### src/rtl/mem_access_stage.sv
// Memory stage of the multi-cycle MIPS datapath: resolves the branch, runs lw/sw over req/ack.
// Define MEM_TIMEOUT_EN to abort a request that is not acknowledged within TIMEOUT_CYCLES.
module mem_access_stage #(
    parameter int unsigned ADDR_W         = 32,
    parameter int unsigned TIMEOUT_CYCLES = 16
) (
    input  logic              clock,
    input  logic              reset,
    input  logic [2:0]        stage,
    input  logic [31:0]       alu_result,
    input  logic              zero,
    input  logic [31:0]       branch_value,
    input  logic [31:0]       store_data,
    input  logic [31:0]       pc_plus4,
    input  logic              mem_read,
    input  logic              mem_write,
    input  logic              branch,
    output logic              dmem_req,
    output logic              dmem_we,
    output logic [ADDR_W-1:0] dmem_addr,
    output logic [31:0]       dmem_wdata,
    input  logic [31:0]       dmem_rdata,
    input  logic              dmem_ack,
    output logic [31:0]       mem_data,
    output logic [31:0]       branch_target,
    output logic              pc_src,
    output logic              done,
    output logic              mem_err
);

    if (TIMEOUT_CYCLES == 0) begin : g_bad_timeout
        $error("TIMEOUT_CYCLES must be at least 1");
    end
    if (ADDR_W == 0 || ADDR_W > 32) begin : g_bad_addr_w
        $error("ADDR_W must be in 1..32");
    end

    typedef enum logic [1:0] {StIdle, StWait, StHold} state_t;

    state_t            state_q, state_d;
    logic              req_q, req_d;
    logic              we_q, we_d;
    logic [ADDR_W-1:0] addr_q, addr_d;
    logic [31:0]       wdata_q, wdata_d;
    logic [31:0]       mem_data_q, mem_data_d;
    logic [31:0]       target_q, target_d;
    logic              pc_src_q, pc_src_d;
    logic              done_q, done_d;
    logic              err_q, err_d;

`ifdef MEM_TIMEOUT_EN
    localparam int unsigned CntW = $clog2(TIMEOUT_CYCLES + 1);
    logic [CntW-1:0] cnt_q, cnt_d;
`endif

    logic is_mem;
    logic misaligned;

    assign is_mem     = mem_read | mem_write;
    assign misaligned = alu_result[1:0] != 2'b00;

    always_comb begin
        state_d    = state_q;
        req_d      = req_q;
        we_d       = we_q;
        addr_d     = addr_q;
        wdata_d    = wdata_q;
        mem_data_d = mem_data_q;
        target_d   = target_q;
        pc_src_d   = pc_src_q;
        err_d      = err_q;
        done_d     = 1'b0;
`ifdef MEM_TIMEOUT_EN
        cnt_d      = cnt_q;
`endif
        unique case (state_q)
            StIdle: begin
                if (stage == 3'd3) begin
                    target_d = pc_plus4 + {branch_value[29:0], 2'b00};
                    pc_src_d = branch & zero;
                    err_d    = 1'b0;
                    if ((mem_read & mem_write) || (is_mem && misaligned)) begin
                        err_d   = 1'b1;
                        done_d  = 1'b1;
                        state_d = StHold;
                    end else if (is_mem) begin
                        req_d   = 1'b1;
                        we_d    = mem_write;
                        addr_d  = alu_result[ADDR_W-1:0];
                        wdata_d = store_data;
                        state_d = StWait;
`ifdef MEM_TIMEOUT_EN
                        cnt_d   = '0;
`endif
                    end else begin
                        done_d  = 1'b1;
                        state_d = StHold;
                    end
                end
            end
            StWait: begin
                // Ack wins over a timeout expiring on the same edge.
                if (dmem_ack) begin
                    req_d   = 1'b0;
                    done_d  = 1'b1;
                    state_d = StHold;
                    if (!we_q) begin
                        mem_data_d = dmem_rdata;
                    end
`ifdef MEM_TIMEOUT_EN
                end else if (cnt_q == CntW'(TIMEOUT_CYCLES - 1)) begin
                    req_d   = 1'b0;
                    err_d   = 1'b1;
                    done_d  = 1'b1;
                    state_d = StHold;
                end else begin
                    cnt_d = cnt_q + 1'b1;
`endif
                end
            end
            StHold: begin
                // Wait for the sequencer to leave stage 3 so one stage means one capture.
                if (stage != 3'd3) begin
                    state_d = StIdle;
                end
            end
            default: state_d = StIdle;
        endcase
    end

    always_ff @(posedge clock or posedge reset) begin
        if (reset) begin
            state_q    <= StIdle;
            req_q      <= 1'b0;
            we_q       <= 1'b0;
            addr_q     <= '0;
            wdata_q    <= '0;
            mem_data_q <= '0;
            target_q   <= '0;
            pc_src_q   <= 1'b0;
            done_q     <= 1'b0;
            err_q      <= 1'b0;
`ifdef MEM_TIMEOUT_EN
            cnt_q      <= '0;
`endif
        end else begin
            state_q    <= state_d;
            req_q      <= req_d;
            we_q       <= we_d;
            addr_q     <= addr_d;
            wdata_q    <= wdata_d;
            mem_data_q <= mem_data_d;
            target_q   <= target_d;
            pc_src_q   <= pc_src_d;
            done_q     <= done_d;
            err_q      <= err_d;
`ifdef MEM_TIMEOUT_EN
            cnt_q      <= cnt_d;
`endif
        end
    end

    assign dmem_req      = req_q;
    assign dmem_we       = we_q;
    assign dmem_addr     = addr_q;
    assign dmem_wdata    = wdata_q;
    assign mem_data      = mem_data_q;
    assign branch_target = target_q;
    assign pc_src        = pc_src_q;
    assign done          = done_q;
    assign mem_err       = err_q;

endmodule

### config.mk
export PLATFORM = ihp-sg13g2
export DESIGN_NAME = mem_access_stage
export DESIGN_NICKNAME = d
export VERILOG_FILES = /design/src/rtl/mem_access_stage.sv
export SDC_FILE = /design/constraint.sdc
export NUM_CORES = 1
export LEC_CHECK = 0
export BUFFER_PORTS_ARGS = -buffer_cell sg13g2_buf_2
export CAP_MARGIN = 20
export CORE_ASPECT_RATIO = 0.7
export CORE_MARGIN = 18
export CORE_UTILIZATION = 25
export CTS_CLUSTER_SIZE = 7
export DETAILED_ROUTE_END_ITERATION = 8
export GPL_TIMING_DRIVEN = 0
export PLACE_DENSITY_LB_ADDON = 0.12
export RECOVER_POWER = 50
export SLEW_MARGIN = 20
export SYNTH_ARGS = -nofsm -noshare
export SYNTH_HDL_FRONTEND = slang
export SYNTH_SLANG_ARGS = --single-unit
### constraint.sdc
create_clock -name clock -period 4.9 [get_ports clock]
set_clock_uncertainty 0.1 [all_clocks]
set_input_delay 1.47 -clock clock [delete_from_list [all_inputs] [get_ports clock]]
set_output_delay 1.47 -clock clock [all_outputs]
set_load 0.01 [all_outputs]
# == Yosys cells after proc, flatten, opt, wreduce, memory -nomap -nowiden ==
# Index checks and enable logic that the tools add are counted.
# totals
reg_bits,135
input_bits,170
elab_cells,52
out_inout_bits,133
# classes
n_eq_ne,9
add_sub_neg,1
mux,17
bitwise,5
reduce_logical,10
# ops
cell,count
adder 32 bit,1
two-way mux 2 bit,5
"inequality test 2 bit, second input constant",5
two-way mux 1 bit,9
one-hot mux 2 bit (3 select lines),1
AND reduction 3 bit,2
AND reduction 5 bit,1
one-hot mux 1 bit (2 select lines),2
AND reduction 4 bit,1
nonzero test 2 bit,2
"== test 3 x 2 -> 1 bit, second input constant",1
"inequality test 3 x 2 -> 1 bit, second input constant",1
AND 1 bit,2
"== test 2 x 1 -> 1 bit, second input constant",1
"== test 2 bit, second input constant",1
zero test 2 bit,1
inverter 1 bit,2
AND reduction 2 bit,1
logical AND 1 bit,1
logical OR 1 bit,1
bitwise OR 1 bit,1

# == Logic depth before layout (Yosys ltp) ==
# Gate-level depths: netlist of run 1.
# depth
depth_word,6
ltp_mapped,12

# == Least setup slack after synthesis of run 1 ==
# OpenSTA, ideal clock, no wires.
# synth_timing
kind,input to register
startpoint,in pc_plus4[8]
endpoint,reg target_q[25] (netlist: branch_target[25])
arrival_ps,2930
n_path_buf,1
path_slack_ps,1741
setup_time_ps,128
cell_stages,12
path_cell_list,buf_8 -> a21oi_1 -> a22oi_1 -> nand4_1 -> nor4_2 -> a221oi_1 -> o21ai_1 -> o21ai_1 -> o21ai_1 -> a21oi_2 -> xnor2_1 -> o21ai_1
# synth_via
elab_chain_cells,1
# synth_rtl
item,line_no,text
from (decl),14,"input logic [31:0] pc_plus4,"
adder 32 bit,79,"target_d = pc_plus4 + {branch_value[29:0], 2'b00};"
to (signal assigned),153,target_q <= target_d;
to (decl),46,"logic [31:0] target_q, target_d;"
# No other way between the ends.
# A chain may end at the register's enable or synchronous reset.

# == Worst setup path after layout of run 1 ==
# layout_timing
startpoint,in branch_value[4]
endpoint,reg target_q[25] (netlist: branch_target[25])
# layout_via
elab_chain_cells,1
# layout_rtl
item,line_no,text
from (decl),12,"input logic [31:0] branch_value,"
adder 32 bit,79,
# No other way between the ends.

==> reports/summary.txt, run 1 <==
===============================================================================================
Detailed-route via count                                                                   5366
Pin count of the biggest net entering global routing                                         17
DRC viols                                                                                     0
Violated checks                                                                    fanout limit
Period utilization                                                                        66.3%
Critical setup path kind                                                              in -> reg
Most common library cell in the layout ignoring fill and taps                             buf_2
Number of setup buffers added after CTS                                                       0
Sw frac                                                                                   20.1%
Final critical-path required period                                                     3.25 ns
Root buffer cell                                                                          buf_8
Number of CTS-inserted buffers                                                               49
Setup-violating endpoint count in the final report                                            0
Final RePlAce weighted congestion                                                         0.558
Share of post-route cells with drive strength above 1                                     27.6%
Worst setup slack after layout                                                          1.65 ns
Reg2reg path depth                                                                           12
Total length of routed wires                                                           32500 um
Metal2 layer wirelength in the final routing                                           17400 um
Max IR drop VDD                                                                         2.33 mV
Net Count, Synth                                                                            734
TritonCTS clock tree                                                                       done
Endpoint of the lowest-slack register-to-register path                             dmem_wdata[14]
Commonest cells after routing, fill and taps aside                                 209 x buf_2, 152 x buf_1, 135 x dfrbpq_1, 100 x mux2_1, 58 x o21ai_1
Sum of internal, switching and leakage power                                            3.86 mW
Cells resized by post-CTS repair                                                              0
# clock sinks                                                                               135
Gr ovfl total                                                                                 0
Die boundary width                                                                       294 um
Initial antenna violation count                                                               0
Drt wl/cell                                                                             33.9 um
Final number of hold-violating endpoints                                                      0
Hold endpoint                                                                      dmem_addr[1]
Reg2Reg Setup Slack                                                                     2.75 ns
Power Density                                                                       241 nW/um^2
Sequential-to-total area share from yosys stat                                            56.9%
Number of top-level design ports                                                            303
Worst skew pair latency                                                                 0.37 ns
Share of power burned in the clock network                                                36.1%
Via count of the first global-routing pass                                                 6066
Maximum capacitance violations                                                                0
Reg-to-reg critical path startpoint                                                  state_q[0]
Detailed-routed wire length on Metal3                                                  15000 um
Max Root-Sink Buffers                                                                         3
Half-perimeter wire length of the detailed placement result                            26900 um
Vias per cell                                                                              5.60
Number of max-fanout violations in the final report                                           1
Die area                                                                             63600 um^2
Overall routing resource usage                                                            6.68%
Status                                                                             finished with violations
Final cell count without fillers                                                            959
Cell area after technology mapping                                                   11600 um^2
Residual antenna-violating net count after detailed routing                                   0
Gate count after technology mapping                                                         564
Cell area reported after detailed placement                                          14600 um^2
Fin area                                                                             16000 um^2
Startpoint types                                                                     input port
Worst slew margin relative to its limit                                                   87.4%
Post-synth top area share                                                                 56.9%
Final-report max-slew violation count                                                         0
Pre-antenna DRT Iters                                                                         4
Detail Route Metal4 WL                                                                   131 um
Wire length of the first global-routing pass                                           47000 um
DRT iter0 DRCs                                                                              177
Cell types with the largest area share after synthesis                             dfrbpq_1 57%, mux2_1 16%, xnor2_1 5.1%
Fmax                                                                                    308 MHz
P_leak                                                                                  1960 nW
Instance count along the most critical hold path                                              1
Seq cells post-synth                                                                        135
Standard cell core area                                                              45700 um^2
Pre-CTS setup slack                                                                     1.19 ns
RSZ-0062 raised after global routing                                                         no
Net switching power                                                                    0.774 mW
Sequential cell fraction of total power                                                   49.6%
Req. time, crit path                                                                    5.04 ns
Utilization after layout                                                                  35.0%
Worst min-delay path startpoint                                                    dmem_addr[1]
Internal                                                                                3.08 mW
Post-Syn Area per Cell                                                                20.6 um^2
Warnings from Yosys                                                                           1
Part of the total power dissipated in combinational logic                                 14.3%
Cell taking the most area after synthesis                                              dfrbpq_1
Placed Cells incl. Taps                                                                     903
H-tree level count                                                                            5
IO buf count                                                                                298
Signed area change from the synthesized netlist to the final layout                       37.7%
Die boundary height                                                                      216 um
Crit Path Max Fanout                                                                          5
Num tapcells                                                                                  0
Critical Path Sink Type                                                               flip-flop
Count of inserted antenna diode cells                                                         0
CP Data Arrival Time                                                                    3.39 ns
Number of distinct library cells after synthesis                                             30
Starting density of the core                                                              25.4%
Clock input transition at the sequential cells of the worst setup and hold paths        0.03 ns
Number of buffers inserted by hold repair at cts                                              0
Transition time at the pin with the least slew margin                                  0.316 ns
# rows                                                                                       47
Post-layout nets                                                                           1124
Path category of the worst min-delay check                                           reg -> reg
===============================================================================================
sequential cells by signal, summed over array words and instances, names as in the netlist:
name	flops
branch_target	32
dmem_we	1
dmem_req	1
dmem_wdata	32
pc_src	1
done	1
mem_err	1
dmem_addr	32
mem_data	32
state_q	2
Yosys cell counts:
library cell	instances
nor4_1	4
a21o_1	4
dfrbpq_1	135
buf_1	22
o21ai_1	58
buf_8	1
nand3_1	10
xnor2_1	41
or2_1	8
nand4_1	2
a221oi_1	3
a21oi_1	22
inv_1	18
mux2_1	100
nand2_2	1
nor2b_1	3
and2_1	4
and4_1	2
nand2b_1	7
xor2_1	17
or2_2	2
nor3_1	13
or4_1	1
a21oi_2	2
or3_1	3
nand2_1	43
nor4_2	1
nor2_1	27
a22oi_1	9
nand3b_1	1
area by class of cell:
cell class	count	area [um^2]
fillers	2966	29700
flip-flops and latches	135	6610
multi-input cells	388	4730
repair buffers	339	2840
clock buffers	49	1500
plain buffers	23	183
inverters	18	98.0
clock inverters	7	38.1
worst max-delay path, stage by stage:
cell and delay (ns):
buf_2 0.08, o21ai_1 0.07, a22oi_1 0.10, nand4_1 0.20
nor4_2 0.34, a221oi_1 0.25, o21ai_1 0.26, o21ai_1 0.15
o21ai_1 0.19, a21oi_2 0.09, xnor2_1 0.10, o21ai_1 0.08
worst max path at each step:
stage                     slack, ns           endpoint  depth (start not counted)       startpoint
after global placement        -0.47   branch_target[4]                          2            reset
after floorplan                0.82   branch_target[0]                          1            reset
after CTS                      1.57  branch_target[25]                         12  branch_value[4]
after detailed placement       1.19  branch_target[25]                         12  branch_value[4]
after global routing           1.42  branch_target[25]                         12  branch_value[4]
final                          1.65  branch_target[25]                         12  branch_value[4]
per-stage QoR:
| stage | hold slack, ns | TNS [ns] |
|---|---|---|
| after floorplan | 0.183 | 0 |
| after CTS | 0.177 | 0 |
| after detailed placement | 0.169 | 0 |
| after global routing | 0.184 | 0 |
| after global placement | 0.167 | -57.30 |
| final | 0.172 | 0 |
power groups by stage:
| stage | clock network, mW | registers (mW) | logic (mW) |
|---|---|---|---|
| 5_1_grt | 1.47 | 1.94 | 0.612 |
| 6_report | 1.39 | 1.91 | 0.552 |
| 3_3_place_gp | 0 | 1.95 | 0.595 |
| 2_1_floorplan | 0 | 1.98 | 0.215 |
| 3_5_place_dp | 0 | 1.93 | 0.599 |
| 4_1_cts | 1.41 | 1.92 | 0.600 |
layer usage:
| layer | share of wire [%] | track usage (%) |
|---|---|---|
| Metal3 | 46 | 11.1 |
| Metal2 | 53 | 16.0 |
| Metal4 | 0.40 | 0 |
| Metal5 | 0 | 0 |
kinds of logic after synthesis:
logic type	count (synthesis)	synth area share, %
compound gates	98	8.14
xor+xnor	58	7.24
buf+inv	41	2.42
flops	135	56.9
mux	100	15.6
simple gates	132	9.72
(Power assumes the default switching activity.)
==> inputs of run 2 (changes only) <==
==> constraint.sdc (replaced) <==
create_clock -name clock -period 3.03 [get_ports clock]
set_clock_uncertainty 0.1 [all_clocks]
set_input_delay 0.909 -clock clock [delete_from_list [all_inputs] [get_ports clock]]
set_output_delay 0.909 -clock clock [all_outputs]
set_load 0.01 [all_outputs]
==> reports/summary.txt, run 2 (synthesized netlist as in run 1, its figures left out) <==
===============================================================================================
Status                                                                             finished with violations
Violated checks                                                                    fanout limit
Residual antenna-violating net count after detailed routing                                   0   unchanged
Max Root-Sink Buffers                                                                         3   unchanged
Delay of the slowest cell on the worst path                                             0.36 ns   +0.02 ns
Worst min-delay path startpoint                                                    dmem_addr[1]
Cell area reported after detailed placement                                          14600 um^2   about the same
IO buf count                                                                                298   unchanged
RSZ-0062 raised after global routing                                                         no
Root buffer cell                                                                          buf_8
Initial antenna violation count                                                               0   unchanged
Transition time at the pin with the least slew margin                                  0.343 ns   +0.0266 ns
DRC viols                                                                                     0   unchanged
Via count of the first global-routing pass                                                 6010   -0.92%
Die boundary height                                                                      216 um   unchanged
Top delay family on crit path                                                      compound AO/OA/AOI/OAI gates
Reg-to-reg critical path startpoint                                                  state_q[0]
Clock input transition at the sequential cells of the worst setup and hold paths        0.03 ns   about the same
Critical Path Sink Type                                                               flip-flop
Count of inserted antenna diode cells                                                         0   unchanged
Power Density                                                                       389 nW/um^2   +61%
Number of top-level design ports                                                            303   unchanged
Worst skew pair latency                                                                 0.37 ns   about the same
Pin count of the biggest net entering global routing                                         17   unchanged
Launch point of the worst path                                                     branch_value[4]
Req. time, crit path                                                                    3.17 ns   -1.87 ns
Crit path cell chain                                                               buf_2 > o21ai_1 > a22oi_1 > nand4_1 > nor4_2 > a221oi_1 > o21ai_1 > o21ai_1 > o21ai_1 > a21oi_2 > xnor2_1 > o21ai_1
Startpoint types                                                                     input port
Gr ovfl total                                                                                 0   unchanged
Wire length of the first global-routing pass                                           47300 um   +0.77%
P_leak                                                                                  1960 nW   +0.14%
Pre-antenna DRT Iters                                                                         4   unchanged
Final RePlAce weighted congestion                                                         0.538   -3.7%
Overall routing resource usage                                                            6.69%   +0.0089 points
Number of setup buffers added after CTS                                                       0   unchanged
Signed area change from the synthesized netlist to the final layout                       37.6%   about the same
Half-perimeter wire length of the detailed placement result                            26900 um   about the same
Fill cell count                                                                            2969   +0.10%
Share of post-route cells with drive strength above 1                                     28.0%   +0.37 points
Period utilization                                                                        88.3%
Starting density of the core                                                              25.4%   unchanged
Maximum capacitance violations                                                                0   unchanged
Final worst hold slack                                                                 0.172 ns   +0.000780 ns
Num tapcells                                                                                  0   unchanged
Worst slew margin relative to its limit                                                   86.3%   -1.1 points
Die boundary width                                                                       294 um   unchanged
Cells resized by post-CTS repair                                                              0   unchanged
Utilization after layout                                                                  35.0%   about the same
Die area                                                                             63600 um^2   unchanged
Final number of hold-violating endpoints                                                      0   unchanged
Buffer and inverter count on the worst path                                                   1   unchanged
Commonest cells after routing, fill and taps aside                                 212 x buf_2, 147 x buf_1, 135 x dfrbpq_1, 100 x mux2_1, 58 x o21ai_1
# rows                                                                                       47   unchanged
Final critical-path required period                                                     2.68 ns
Dominant cell type by count on the critical path                                        o21ai_1
Setup-violating endpoint count in the final report                                            0   unchanged
Post-layout nets                                                                           1122   -0.18%
Detailed-route via count                                                                   5340   -0.48%
Standard cell core area                                                              45700 um^2   unchanged
Total length of routed wires                                                           32400 um   -0.30%
Vias per cell                                                                              5.58   -0.28%
Path category of the worst min-delay check                                           reg -> reg
Multi-input gate area in the final layout                                             4730 um^2   unchanged
Crit Path Max Fanout                                                                          5   unchanged
TritonCTS clock tree                                                                       done
Total area of sequential cells                                                        6610 um^2   unchanged
Final-report max-slew violation count                                                         0   unchanged
Number of CTS-inserted buffers                                                               49   unchanged
Most common library cell in the layout ignoring fill and taps                             buf_2
Number of buffers inserted by hold repair at cts                                              0   unchanged
CP Data Arrival Time                                                                    2.82 ns   -0.57 ns
Critical setup path kind                                                              in -> reg
H-tree level count                                                                            5   unchanged
Drt wl/cell                                                                             33.9 um   about the same
Fmax                                                                                    374 MHz
Fin area                                                                             16000 um^2   about the same
DRT iter0 DRCs                                                                              212   +20%
Cell at the slowest stage of the critical path                                           nor4_2
# clock sinks                                                                               135   unchanged
Max IR drop VDD                                                                         4.81 mV   +110%
Number of max-fanout violations in the final report                                           1   unchanged
===============================================================================================
[run 2: cell types whose count changed in the layout (fill, tap and decap cells not counted), sizes merged]
cell,before,now
buf,411,409
[run 2: cell type report]
cell class              count  area share, %
plain buffers              23           1.15
clock buffers              49           9.40
clock inverters             7          0.238
inverters                  18          0.612
multi-input cells         388           29.6
flip-flops and latches    135           41.3
repair buffers            337           17.7
[run 2: through the flow]
step	setup TNS, ns	setup slack, ns	power [mW]	std cells
2_1_floorplan	0	0.432	3.53	564
3_3_place_gp	-6.34	-0.119	4.09	862
3_5_place_dp	-2.30	-0.124	4.09	901
4_1_cts	0	0.263	6.36	957
5_1_grt	0	0.0621	6.50	957
6_report	0	0.354	6.22	957
[run 2: per-layer routing]
metal | track usage [%] | wire, um
Metal3 | 11.1 | 14600
Metal2 | 16.1 | 17700
Metal5 | 0 | 0
Metal4 | 0 | 88
[run 2: final timing paths]
path                                     end  depth (start not counted)  slack (ns)
setup / recovery           branch_target[25]                         12        0.35
hold / removal                  dmem_addr[1]                          1        0.17
setup reg to reg              dmem_wdata[18]                         12        0.75
hold reg to reg                 dmem_addr[1]                          1        0.17
max in group asynchronous     dmem_wdata[26]                          6        1.31
min in group asynchronous  branch_target[31]                          3        0.91
[run 2: worst register-to-register path: stages, from the launching register on]
cell	delay (ns)
dfrbpq_1	0.19
inv_1	0.09
and4_1	0.18
buf_1	0.13
nand2b_1	0.07
buf_1	0.15
nor2_1	0.08
buf_1	0.14
buf_1	0.17
buf_1	0.25
buf_1	0.17
buf_1	0.23
mux2_1	0.22
[run 2: report_power, final]
| group | internal (mW) | switching [mW] |
|---|---|---|
| combinational | 0.446 | 0.446 |
| sequential | 2.97 | 0.125 |
| clock | 1.57 | 0.668 |
==> inputs of run 3 (changes only) <==
--- a/config.mk
+++ b/config.mk
@@ -15,6 +15,7 @@
 export GPL_TIMING_DRIVEN = 0
 export PLACE_DENSITY_LB_ADDON = 0.12
 export RECOVER_POWER = 50
+export SETUP_SLACK_MARGIN = 0.1
 export SLEW_MARGIN = 20
 export SYNTH_ARGS = -nofsm -noshare
 export SYNTH_HDL_FRONTEND = slang
==> constraint.sdc (replaced) <==
create_clock -name clock -period 3.03 [get_ports clock]
set_clock_uncertainty 0.1 [all_clocks]
set_input_delay 0.909 -clock clock [delete_from_list [all_inputs] [get_ports clock]]
set_output_delay 0.909 -clock clock [all_outputs]
set_load 0.005 [all_outputs]
==> reports/summary.txt, run 3 (synthesized netlist as in run 1, its figures left out) <==
===============================================================================================
Starting density of the core                                                              25.4%   unchanged
TritonCTS clock tree                                                                       done
Multi-input gate area in the final layout                                             4730 um^2   unchanged
Launch point of the worst path                                                     branch_value[4]
Post-layout nets                                                                           1122   unchanged
Setup-violating endpoint count in the final report                                            0   unchanged
Top delay family on crit path                                                      compound AO/OA/AOI/OAI gates
IO buf count                                                                                298   unchanged
Overall routing resource usage                                                            6.69%   unchanged
Pin count of the biggest net entering global routing                                         17   unchanged
Final number of hold-violating endpoints                                                      0   unchanged
Total area of sequential cells                                                        6610 um^2   unchanged
Number of max-fanout violations in the final report                                           1   unchanged
Worst min-delay path startpoint                                                    dmem_addr[1]
Count of inserted antenna diode cells                                                         0   unchanged
Drt wl/cell                                                                             33.9 um   about the same
Die boundary height                                                                      216 um   unchanged
Standard cell core area                                                              45700 um^2   unchanged
Fill cell count                                                                            2969   unchanged
Clock input transition at the sequential cells of the worst setup and hold paths        0.03 ns   about the same
Delay of the slowest cell on the worst path                                             0.31 ns   -0.05 ns
Max Root-Sink Buffers                                                                         3   unchanged
Vias per cell                                                                              5.58   about the same
Dominant cell type by count on the critical path                                        o21ai_1
DRC viols                                                                                     0   unchanged
Wire length of the first global-routing pass                                           47300 um   unchanged
Violated checks                                                                    fanout limit
Number of top-level design ports                                                            303   unchanged
Root buffer cell                                                                          buf_8
# rows                                                                                       47   unchanged
Worst skew pair latency                                                                 0.37 ns   about the same
Status                                                                             finished with violations
Startpoint types                                                                     input port
P_leak                                                                                  1960 nW   about the same
Transition time at the pin with the least slew margin                                  0.347 ns   +0.00446 ns
Half-perimeter wire length of the detailed placement result                            26900 um   unchanged
Period utilization                                                                        87.1%   -1.2 points
Final RePlAce weighted congestion                                                         0.538   unchanged
Number of buffers inserted by hold repair at cts                                              0   unchanged
Number of CTS-inserted buffers                                                               49   unchanged
Req. time, crit path                                                                    3.17 ns   about the same
Worst slew margin relative to its limit                                                   86.2%   -0.18 points
Die area                                                                             63600 um^2   unchanged
Power Density                                                                       384 nW/um^2   -1.2%
CP Data Arrival Time                                                                    2.78 ns   -0.04 ns
Max IR drop VDD                                                                         4.77 mV   -0.75%
Detailed-route via count                                                                   5336   -0.075%
Critical setup path kind                                                              in -> reg
# clock sinks                                                                               135   unchanged
Path category of the worst min-delay check                                           reg -> reg
Residual antenna-violating net count after detailed routing                                   0   unchanged
Via count of the first global-routing pass                                                 6010   unchanged
Total length of routed wires                                                           32400 um   about the same
Final-report max-slew violation count                                                         0   unchanged
Number of setup buffers added after CTS                                                       0   unchanged
Placed Cells incl. Taps                                                                     901   unchanged
Final critical-path required period                                                     2.64 ns   -0.0364 ns
Crit Path Max Fanout                                                                          5   unchanged
Crit path cell chain                                                               buf_2 > o21ai_1 > a22oi_1 > nand4_1 > nor4_2 > a221oi_1 > o21ai_1 > o21ai_1 > o21ai_1 > a21oi_2 > xnor2_1 > o21ai_1
Most common library cell in the layout ignoring fill and taps                             buf_2
Commonest cells after routing, fill and taps aside                                 212 x buf_2, 147 x buf_1, 135 x dfrbpq_1, 100 x mux2_1, 58 x o21ai_1
DRT iter0 DRCs                                                                              212   unchanged
Gr ovfl total                                                                                 0   unchanged
Reg-to-reg critical path startpoint                                                  state_q[0]
Accumulated negative setup slack                                                           0 ns   unchanged
RSZ-0062 raised after global routing                                                         no
Buffer and inverter count on the worst path                                                   1   unchanged
Critical Path Sink Type                                                               flip-flop
Final cell count without fillers                                                            957   unchanged
H-tree level count                                                                            5   unchanged
Die boundary width                                                                       294 um   unchanged
Pre-antenna DRT Iters                                                                         4   unchanged
Signed area change from the synthesized netlist to the final layout                       37.6%   unchanged
Fmax                                                                                    379 MHz   +1.4%
Maximum capacitance violations                                                                0   unchanged
Cell at the slowest stage of the critical path                                           nor4_2
Share of post-route cells with drive strength above 1                                     28.0%   unchanged
Num tapcells                                                                                  0   unchanged
Initial antenna violation count                                                               0   unchanged
===============================================================================================
-- run 3: layout make-up --
cell class,instances,share of cell area (%)
multi-input cells,388,29.6
flip-flops and latches,135,41.3
inverters,18,0.612
repair buffers,337,17.7
clock inverters,7,0.238
clock buffers,49,9.40
plain buffers,23,1.15
-- run 3: where the power goes --
| part | total [mW] | internal, mW | switching (mW) |
|---|---|---|---|
| combinational | 0.816 | 0.444 | 0.372 |
| sequential | 3.09 | 2.97 | 0.126 |
| clock | 2.24 | 1.57 | 0.668 |
-- run 3: worst register-to-register path, stage by stage, from the launching register on --
cell and delay (ns):
dfrbpq_1 0.19, inv_1 0.09, and4_1 0.18, buf_1 0.13, nand2b_1 0.07, buf_1 0.15, nor2_1 0.08, buf_1 0.14
buf_1 0.17, buf_1 0.25, buf_1 0.17, buf_1 0.23, mux2_1 0.22
-- run 3: worst paths after layout --
kind	to	slack (ns)	depth (start not counted)
worst max-delay path	branch_target[25]	0.39	12
worst min-delay path	dmem_addr[1]	0.17	1
worst max register to register	dmem_wdata[18]	0.74	12
worst min register to register	dmem_addr[1]	0.17	1
max in group asynchronous	dmem_wdata[23]	1.31	6
min in group asynchronous	branch_target[31]	0.91	3
-- run 3: repair_timing --
item,in CTS,in global routing
gates resized for setup,0,0
endpoints found under the setup margin,0,3
hold endpoints to repair,0,0
-- run 3: metal layers --
metal   GRT usage, %  routed length, um  part of all wire, %
Metal5             0                  0                    0
Metal2          16.1              17700                   55
Metal4             0                 93                 0.29
Metal3          11.1              14600                   45
-- run 3: metrics by stage --
step | util (%) | cell area [um^2] | worst slack (ns) | hold slack [ns] | power [mW]
floorplan | - | 11600 | 0.432 | 0.165 | 3.46
global placement | 31.4 | 14300 | -0.119 | 0.166 | 4.02
detailed placement | 32.0 | 14600 | -0.124 | 0.167 | 4.01
CTS | 35.4 | 16200 | 0.263 | 0.175 | 6.28
global route | 35.0 | 16000 | 0.111 | 0.190 | 6.42
finish | 35.0 | 16000 | 0.390 | 0.172 | 6.15
